<file path="config.mk">
export PLATFORM = asap7
export DESIGN_NAME = mem_arbiter
export DESIGN_NICKNAME = d
export VERILOG_FILES = /design/src/rtl/mem_arbiter_pkg.sv /design/src/rtl/mem_arbiter_prio.sv /design/src/rtl/mem_arbiter.sv
export SDC_FILE = /design/constraint.sdc
export NUM_CORES = 1
export LEC_CHECK = 0
export BUFFER_PORTS_ARGS = -buffer_cell BUFx4_ASAP7_75t_R
export CORE_MARGIN = 1.2
export CORE_UTILIZATION = 54
export CORNER = BC
export DETAILED_ROUTE_END_ITERATION = 7
export PLACE_DENSITY = 0.85
export SYNTH_ARGS = -nofsm -noshare
export SYNTH_HDL_FRONTEND = slang
export SYNTH_SLANG_ARGS = --single-unit
</file>
<file path="constraint.sdc">
# times in ps, capacitances in fF
create_clock -name clk -period 450 [get_ports clk]
set_input_delay 90 -clock clk [delete_from_list [all_inputs] [get_ports clk]]
set_output_delay 90 -clock clk [all_outputs]
set_load 5 [all_outputs]
</file>
<file path="src/rtl/mem_arbiter_pkg.sv">
// beta_mem_pkg: shared FSM state, owner encoding and default latency for mem_arbiter
package beta_mem_pkg;
  typedef enum logic [1:0] {IDLE, ISSUE, WAIT, RESP} state_t;
  typedef enum logic {OWN_IF, OWN_D} owner_t;
  localparam int DEF_MEM_LAT = 2;
endpackage

</file>
<file path="src/rtl/mem_arbiter_prio.sv">
// mem_arb_prio: fetch/data grant selection with optional starvation guard (MEM_ARB_STARVE_GUARD_EN)
// Ports: clk, rst; i_if_req, i_d_req requests; i_grant strobe when a grant is taken; o_owner chosen requester.
module mem_arb_prio
  import beta_mem_pkg::*;
#(
  parameter int STARVE_LIMIT = 4
) (
  input  logic   clk,
  input  logic   rst,
  input  logic   i_if_req,
  input  logic   i_d_req,
  input  logic   i_grant,
  output owner_t o_owner
);
`ifdef MEM_ARB_STARVE_GUARD_EN
  localparam int SW = $clog2(STARVE_LIMIT + 1);
  logic [SW-1:0] r_starve;
  logic          w_force_if;
  // Counts data grants taken over a waiting fetch; at the limit the fetch wins once.
  assign w_force_if = i_if_req && (r_starve == SW'(STARVE_LIMIT));
  assign o_owner = (i_d_req && !w_force_if) ? OWN_D : OWN_IF;
  always_ff @(posedge clk) begin
    if (rst) r_starve <= '0;
    else if (i_grant) r_starve <= (o_owner == OWN_IF) ? '0 : i_if_req ? r_starve + 1'b1 : r_starve;
  end
`else
  logic w_unused;
  assign w_unused = ^{clk, rst, i_grant, i_if_req};
  assign o_owner = i_d_req ? OWN_D : OWN_IF;
`endif
endmodule

</file>
<file path="src/rtl/mem_arbiter.sv">
// mem_arbiter: shares one single-ported memory between fetch and data requesters (optional MEM_ARB_STARVE_GUARD_EN)
// Ports: clk, rst; if_req/if_addr -> if_rdata/if_ack fetch side; d_req/d_we/d_addr/d_wdata -> d_rdata/d_ack data side;
// mem_addr/mem_wdata/mem_we/mem_oe -> memory, mem_rdata <- memory; stall_fetch = if_req & ~if_ack.
module mem_arbiter
  import beta_mem_pkg::*;
#(
  parameter int MEM_LAT      = DEF_MEM_LAT,
  parameter int STARVE_LIMIT = 4
) (
  input  logic        clk,
  input  logic        rst,
  input  logic        if_req,
  input  logic [31:0] if_addr,
  output logic [31:0] if_rdata,
  output logic        if_ack,
  input  logic        d_req,
  input  logic        d_we,
  input  logic [31:0] d_addr,
  input  logic [31:0] d_wdata,
  output logic [31:0] d_rdata,
  output logic        d_ack,
  output logic [31:0] mem_addr,
  output logic [31:0] mem_wdata,
  output logic        mem_we,
  output logic        mem_oe,
  input  logic [31:0] mem_rdata,
  output logic        stall_fetch
);
  localparam int CW = $clog2(MEM_LAT + 1);
  state_t        r_state;
  owner_t        r_owner;
  logic          r_we;
  logic [CW-1:0] r_lat_cnt;
  logic [31:0]   r_mem_addr, r_mem_wdata, r_if_rdata, r_d_rdata;
  logic          r_mem_oe, r_mem_we, r_if_ack, r_d_ack;
  logic          w_grant_ev, w_store;
  owner_t        w_owner;
  assign w_grant_ev = (r_state == IDLE) && (if_req || d_req);
  assign w_store = (w_owner == OWN_D) && d_we;
  mem_arb_prio #(.STARVE_LIMIT(STARVE_LIMIT)) u_prio (
    .clk      (clk),
    .rst      (rst),
    .i_if_req (if_req),
    .i_d_req  (d_req),
    .i_grant  (w_grant_ev),
    .o_owner  (w_owner)
  );
  always_ff @(posedge clk) begin
    if (rst) begin
      r_state     <= IDLE;
      r_owner     <= OWN_IF;
      r_we        <= 1'b0;
      r_lat_cnt   <= '0;
      r_mem_addr  <= '0;
      r_mem_wdata <= '0;
      r_if_rdata  <= '0;
      r_d_rdata   <= '0;
      r_mem_oe    <= 1'b0;
      r_mem_we    <= 1'b0;
      r_if_ack    <= 1'b0;
      r_d_ack     <= 1'b0;
    end else begin
      r_mem_oe <= 1'b0;
      r_mem_we <= 1'b0;
      r_if_ack <= 1'b0;
      r_d_ack  <= 1'b0;
      case (r_state)
        IDLE: if (w_grant_ev) begin
          r_owner    <= w_owner;
          r_we       <= w_store;
          r_mem_addr <= (w_owner == OWN_D) ? d_addr : if_addr;
          if (w_store) r_mem_wdata <= d_wdata;
          r_mem_we   <= w_store;
          r_mem_oe   <= !w_store;
          r_state    <= ISSUE;
        end
        ISSUE: if (r_we) begin
          r_d_ack <= 1'b1;
          r_state <= RESP;
        end else begin
          // Count 0 in WAIT marks the cycle mem_rdata is valid (MEM_LAT cycles after the command).
          r_lat_cnt <= CW'(MEM_LAT - 1);
          r_state   <= WAIT;
        end
        WAIT: if (r_lat_cnt == '0) begin
          if (r_owner == OWN_D) begin
            r_d_rdata <= mem_rdata;
            r_d_ack   <= 1'b1;
          end else begin
            r_if_rdata <= mem_rdata;
            r_if_ack   <= 1'b1;
          end
          r_state <= RESP;
        end else r_lat_cnt <= r_lat_cnt - 1'b1;
        default: r_state <= IDLE;
      endcase
    end
  end
  assign mem_addr    = r_mem_addr;
  assign mem_wdata   = r_mem_wdata;
  assign mem_oe      = r_mem_oe;
  assign mem_we      = r_mem_we;
  assign if_rdata    = r_if_rdata;
  assign d_rdata     = r_d_rdata;
  assign if_ack      = r_if_ack;
  assign d_ack       = r_d_ack;
  assign stall_fetch = if_req & ~r_if_ack;
endmodule

</file>
==> summary by stage, run 1 <==
Run status
The run finished with clean final reports.

Setup path
In this run the worst setup path begins at r_state[0]$_SDFFE_PP0P_. The critical path runs through a total of 4 cells. At the worst endpoint, the required time is 499 ps. The startpoint kind of the worst setup timing path is a register. The maximum fanout along the worst path is 65. The cell with the largest stage delay on the worst path is OR4x2_ASAP7_75t_R. The depth of the most critical reg-to-reg path is 4. The data arrival at the endpoint of the critical path is 307 ps. The setup check on the worst reg-to-reg path leaves a slack of 192 ps. In this run the critical register-to-register path is captured at d_rdata[10]$_SDFFE_PP0P_. The family with the most delay on the worst path is simple AND/OR/NAND/NOR gates. The type of the setup path with the least slack is register to register.

The critical path contains buffers and inverters numbering 0 combined. The origin of the critical flop-to-flop path is r_state[0]$_SDFFE_PP0P_. STA classifies the critical path endpoint as a register. Walking the worst path, the cells encountered are NAND2x2 -> OR4x2 -> NAND2x1 -> OA211x2. On the worst path, the slowest cell contributes a delay of 96 ps.

Synth
The compound-gate portion of the synthesized area is 24.95%. For this run, the leading register cell type out of synthesis is DFFHQNx1_ASAP7_75t_R. The share of the synthesized area in the top cell type is 46.01%. The commonest cells after synthesis are INVx1_ASAP7_75t_R, DFFHQNx1_ASAP7_75t_R, NAND2x1_ASAP7_75t_R. The count of different cell masters after synthesis is 23.

Yosys attributes the largest share of cell area to DFFHQNx1_ASAP7_75t_R, OA211x2_ASAP7_75t_R, NAND2x1_ASAP7_75t_R. The XOR/XNOR share of the synthesized area is 0.1834%. The cell area after synthesis is 87.47 sq um. A synthesized cell averages 0.1288 sq um. Counting flops with an async set or reset pin after synthesis yields a share of 0%. The count of synthesis-stage warnings from yosys is 1. The main combinational cell family by area after synthesis is compound AO/OA/AOI/OAI gates.

The synthesized netlist devotes 0% of its cell area to adder and majority cells. The post-synthesis cell count is 679. Summing the sequential cell areas from Yosys gives 46.01% of the chip area. INVx1_ASAP7_75t_R is the most common cell in the netlist. The post-synthesis cell type with the largest combined area is DFFHQNx1_ASAP7_75t_R. In this run, synthesis produced a sequential element count of 138. Summing the areas of all and, or, nand and nor instances in the mapped netlist gives 15.00% of the synthesized area. The net count of the mapped netlist is 812.

Global routing
The final global-route overflow total is 0. The pin count of the biggest net entering global routing is 72. The aggregate global-route resource usage is 10.68%. The first global-routing pass estimated 3.177 mm of wire. The number of global-route vias before repair is 6468.

Routing
The count of unresolved DRC violations after routing is 0. The routed length on M3 is 884 microns. The number of search-and-repair iterations in the first detailed-routing pass is 4. The post-detailed-route wirelength per cell is 1.968 microns. After detailed routing, the total wire length is 2.005 mm. After the first detailed-routing iteration, the DRC count stood at 199. The sum of routed wire segments on M2 is 709 microns. In this run the remaining antenna-violating nets after routing total 0. Using the TritonRoute via totals, the vias-per-cell ratio works out to 6.437.

The detailed router placed 6559 vias in this run. After detailed routing, the M4 layer carries 269 microns of wire.

Clock tree
Counting the buffers created by CTS gives 17. In this run, post-CTS hold repair placed 0 buffers. The clock network latency to the later pin of the worst-skew pair is 60 ps. In this run the clock root is driven by a BUFx4_ASAP7_75t_R. Post-CTS timing repair inserted 0 buffers for setup. The TritonCTS clock tree is built. The clock net in this run drives a total of 138 sinks.

In this run the number of H-tree levels came out at 4. After clock tree synthesis, the clock-pin slew on the worst setup and hold paths is 11 ps. In this run the deepest clock path goes through 2 buffers. Gates resized during post-CTS repair numbered 0.

Timing
The final-report hold violation count is 0. The max-slew violation total from the final report came to 0. The summed negative setup slack over all endpoints is 0 ps. The minimum clock period after layout is 258.1 ps. The worst pin sits at a relative slew slack of 28.96%. The share of the clock period used by the worst path after layout is 57.36%. Derived from the worst setup path, the maximum achievable clock frequency is 3874 MHz. Setup repair after global routing left no endpoint under its margin. The final setup violation count is 0. The transition time at the pin with the least slew margin is 227.3 ps. The clock tree skew after final layout is 3.109 ps.

Final layout
The finished layout holds 1019 standard cells, fillers aside. The number of antenna diodes in the final layout is 0. In the final design database the tool counted 1048 nets.

The area growth from synthesis to layout is 36.04%. Of the cells placed in the final design, the portion with a size suffix greater than 1 is 47.25%.

Pwr
The power density relative to cell area is 14020 nW/um^2. In this run the static leakage power is 74.80 nW. The maximum vdd drop is 4.364 mV.

Min path
The kind of path behind the tightest hold check is register to register. Along the worst hold path, the cell count comes to 1. The start point of the worst hold path is mem_addr[5]$_SDFFE_PP0P_. The destination of the worst hold path is mem_addr[5]$_SDFFE_PP0P_.

Floorplan
The die covers 228.8 sq um. Row generation in the floorplan step produced 46 rows. The area inside the core boundary is 156.9 sq um. The die outline height is 15.13 microns. The horizontal die dimension is 15.13 microns.

The initial core utilization is 55.73%. During I/O placement, the number of pins put on the boundary was 266.

Place
Buffers placed on the I/O ports in this run total 265. In this run, placement finished with an instance count of 988. After legalization and detailed placement, the total HPWL measured 1.543 mm.

The final weighted congestion of routability-driven global placement is 0.5794.

Flow run
Max-cap violations in this run came to 0.
## where the power goes
part,total (mW),leakage [nW],switching (mW),internal [mW]
registers,0.626,22.5,0.0495,0.576
logic,0.510,46.8,0.258,0.251
clock network,0.532,5.51,0.191,0.341
total,1.67,74.8,0.499,1.17
## state kept, by name, summed over array words and instances (netlist names), 2 cells and up
signal,flops
r_state,2
mem_wdata,32
r_lat_cnt,2
mem_addr,32
if_rdata,32
d_rdata,32
## layout by cell type (no fill, tap or decap), drive strengths merged
master	count
OA211	128
NOR2	4
AO21	2
OR4	4
AND4	1
OA21	3
AOI21	2
DFFHQN	138
AO32	1
AND3	2
BUF	294
OR3	2
XNOR2	1
INV	176
NAND2	131
AOI211	34
AND2	2
NAND3	1
OAI21	1
## worst max path at each step
stage	to	slack, ps
after floorplan	mem_addr[5]$_SDFFE_PP0P_	241
after global placement	mem_wdata[28]$_SDFFE_PP0P_	147
after detailed placement	mem_wdata[28]$_SDFFE_PP0P_	140
after CTS	d_rdata[24]$_SDFFE_PP0P_	203
after global routing	d_rdata[18]$_SDFFE_PP0P_	188
final	d_rdata[10]$_SDFFE_PP0P_	192
## layout make-up
type	instances	area [sq um]
repair buffers	269	27.51
flip-flops and latches	138	40.24
clock inverters	6	0.5249
clock buffers	25	5.322
well taps	92	2.683
fillers	719	37.95
multi-input cells	319	35.27
inverters	170	7.436
## layer usage
layer  global-route usage, %  share of wire, %
M2                     22.24                35
M3                     19.24                44
M4                     6.541                13
M5                     4.803               7.0
M6                         0                 0
M7                         0                 0
## metrics by stage
stage / hold WS, ps / util [%] / area [sq um] / setup WS (ps) / power (mW)
6_report: 40.44 / 75.82 / 119.0 / 191.9 / 1.668
3_3_place_gp: 40.17 / 72.09 / 113.1 / 147.2 / 1.144
5_1_grt: 41.47 / 75.82 / 119.0 / 187.7 / 1.712
2_1_floorplan: 39.04 / - / 87.47 / 241.0 / 0.9803
4_1_cts: 40.81 / 75.82 / 119.0 / 202.7 / 1.674
3_5_place_dp: 40.10 / 72.09 / 113.1 / 140.4 / 1.149
## kinds of logic after synthesis
family                    after synthesis
xor gates and xnor gates                1
and+or+nand+nor                       147
buffers and inverters                 222
AOI/OAI and AO/OA                     171
DFF                                   138
(Power assumes the default switching activity.)
==> run 2: changes to the inputs <==
CORE_UTILIZATION = 46   (was 54)
PLACE_DENSITY = 0.77   (was 0.85)
clock period = 220 ps   (was 450 ps; I/O delays follow)
==> run 2 against run 1 <==
Sequential share of layout area shrank 0.72 points. Critical path depth is the same. Non-clock buffer count grew 10.
==> summary by stage, run 2 (same netlist as run 1, synthesis figures left out) <==
Place
The detailed-placement wirelength estimate is 1.502 mm. Routability-driven placement finished with a final weighted congestion of 0.5458. Buffers placed on the I/O ports in this run total 265.

Routing
The starting DRC count in detailed routing is 201. After detailed routing, the number of vias per cell comes to 6.254. The via count is 6492. The number of search-and-repair iterations in the first detailed-routing pass is 4. The count of unresolved DRC violations after routing is 0. The number of nets with antenna violations after detailed routing is 0. Wires add up to 1.989 mm. The post-detailed-route wirelength per cell is 1.916 microns.

Timing
The final critical path takes up 88.89% of the cycle. The transition time at the pin with the least slew margin is 148.6 ps. Measured against its own limit, the worst slew margin works out to 53.57%. The maximum clock frequency is 5114 MHz.

The final setup violation count is 0. The summed negative setup slack over all endpoints is 0 ps. The max-slew violation total from the final report is 0. The final-report hold violation count is 0.

The minimum clock period after layout is 195.6 ps. The clock tree skew after final layout is 3.749 ps. Hold is met by 1.570 ps. Setup repair after global routing left no endpoint under its margin.

Clock tree
The clock drives 138 sinks. The cell sitting at the root of the clock tree is a BUFx4_ASAP7_75t_R. Once the clock tree was built, the setup fixing pass inserted 0 buffers. The number of hold-repair buffers added at the cts stage is 0. TritonCTS built the clock tree.

The clock transition at the registers of the reported paths is 12 ps. The number of gates resized after cts is 0. The longest clock path from root to sink contains 2 buffers. The H-tree generated during clock tree synthesis spans 4 levels.

The clock reaches the later pin of the worst-skew pair after 61 ps. The number of clock buffers inserted by TritonCTS is 17.

Pwr
In this run the static leakage power is 76.88 nW. The power density relative to cell area is 28370 nW/um^2. VDD sags by at most 10.52 mV.

Final layout
The number of inserted diodes is 0. In the final design database the tool counted 1058 nets. The fraction of final layout cells sized beyond drive strength 1 is 47.87%.

The top cell types in the final layout, fill and taps aside, are BUFx4_ASAP7_75t_R, INVx1_ASAP7_75t_R, DFFHQNx1_ASAP7_75t_R. The relative area change from synthesis to final layout is 38.99%. The most common cell after layout, fill and taps aside is BUFx4_ASAP7_75t_R.

Floorplan
For this configuration, the core starts out at a cell density of 47.24%. In this run the vertical extent of the chip is 16.19 microns. The floorplan step defined a die boundary enclosing 262.1 sq um.

During I/O placement, the number of pins put on the boundary was 266. The area inside the core boundary is 185.2 sq um. The horizontal die dimension is 16.19 microns. The placement row count is 50.

Global routing
The number of global-route vias before repair is 6224. The pin count of the biggest net entering global routing is 99. Summed over all layers, the global routing overflow is 0. The global-route wire length before repair is 3.132 mm. Global routing consumed, over all layers together, 9.178% of the routing resources.

Setup path
The startpoint kind of the worst setup timing path is a register. Traced cell by cell, the critical path runs through AND2x4 -> OA21x2 -> OA211x2 -> AOI211x1. In this run the number of cells on the critical path is 4.

The critical path endpoint category is a register. Grouping stages by cell kind, the critical path spends the most delay in compound AO/OA/AOI/OAI gates. The worst setup path is of the register to register kind.

Data on the critical path is required at its endpoint by 267 ps. The cell with the largest stage delay on the worst path is DFFHQNx1_ASAP7_75t_R. The highest cell delay on the worst timing path is 56 ps.

The data arrival at the endpoint of the critical path is 243 ps. Measured in cells, the most critical reg-to-reg path has a length of 4. The number of buffers and inverters on the critical path is 0. The maximum fanout along the worst path is 33.

Run status
The flow ran to the end, and the final reports show no timing, DRC or antenna violations.

Min path
The cell count of the worst hold path is 2. The kind of path behind the tightest hold check is input port to register.

Flow run
Max-cap violations in this run came to 0.
run 2: cell types whose count changed in the layout (fill, tap and decap cells not counted), sizes merged:
cell     change
BUF          +6
CKINVDC      +4
INV          +1
run 2: metal layers:
layer	up-vias	wire length, microns	global-route usage, %
M7	-	0	0
M6	0	0	0
M5	0	160	4.412
M4	148	293	6.655
M3	426	787	14.98
M2	3251	747	19.82
M1	2667	-	-
run 2: final timing paths:
check / start / to / slack, ps
setup / recovery: r_state[0]$_SDFFE_PP0P_ / mem_addr[12]$_SDFFE_PP0P_ / 24
hold / removal: d_we / mem_oe$_SDFF_PP0_ / 2
setup reg to reg: r_state[0]$_SDFFE_PP0P_ / mem_addr[12]$_SDFFE_PP0P_ / 24
hold reg to reg: mem_addr[9]$_SDFFE_PP0P_ / mem_addr[9]$_SDFFE_PP0P_ / 40
run 2: where the power goes:
| group | switching (mW) | internal [mW] |
|---|---|---|
| combinational | 0.529 | 0.508 |
| clock | 0.469 | 0.668 |
| sequential | 0.0982 | 1.18 |
| total | 1.10 | 2.35 |
run 2: final cells by class:
| class | instances | area (sq um) |
|---|---|---|
| fillers | 970 | 63.60 |
| multi-input cells | 319 | 35.27 |
| inverters | 170 | 7.436 |
| clock inverters | 11 | 2.172 |
| repair buffers | 279 | 28.74 |
| clock buffers | 21 | 4.797 |
| flip-flops and latches | 138 | 40.24 |
| well taps | 100 | 2.916 |
run 2: stage by stage:
stage          instances  area, sq um  total power [mW]  util, %  worst slack, ps
2_1_floorplan        679        87.47             2.005        -            49.31
3_3_place_gp        1006        114.6             2.341    61.89            33.01
3_5_place_dp        1006        114.6             2.344    61.89            31.29
4_1_cts             1038        121.6             3.465    65.65            29.37
5_1_grt             1038        121.6             3.539    65.65            18.77
6_report            1038        121.6             3.448    65.65            24.44
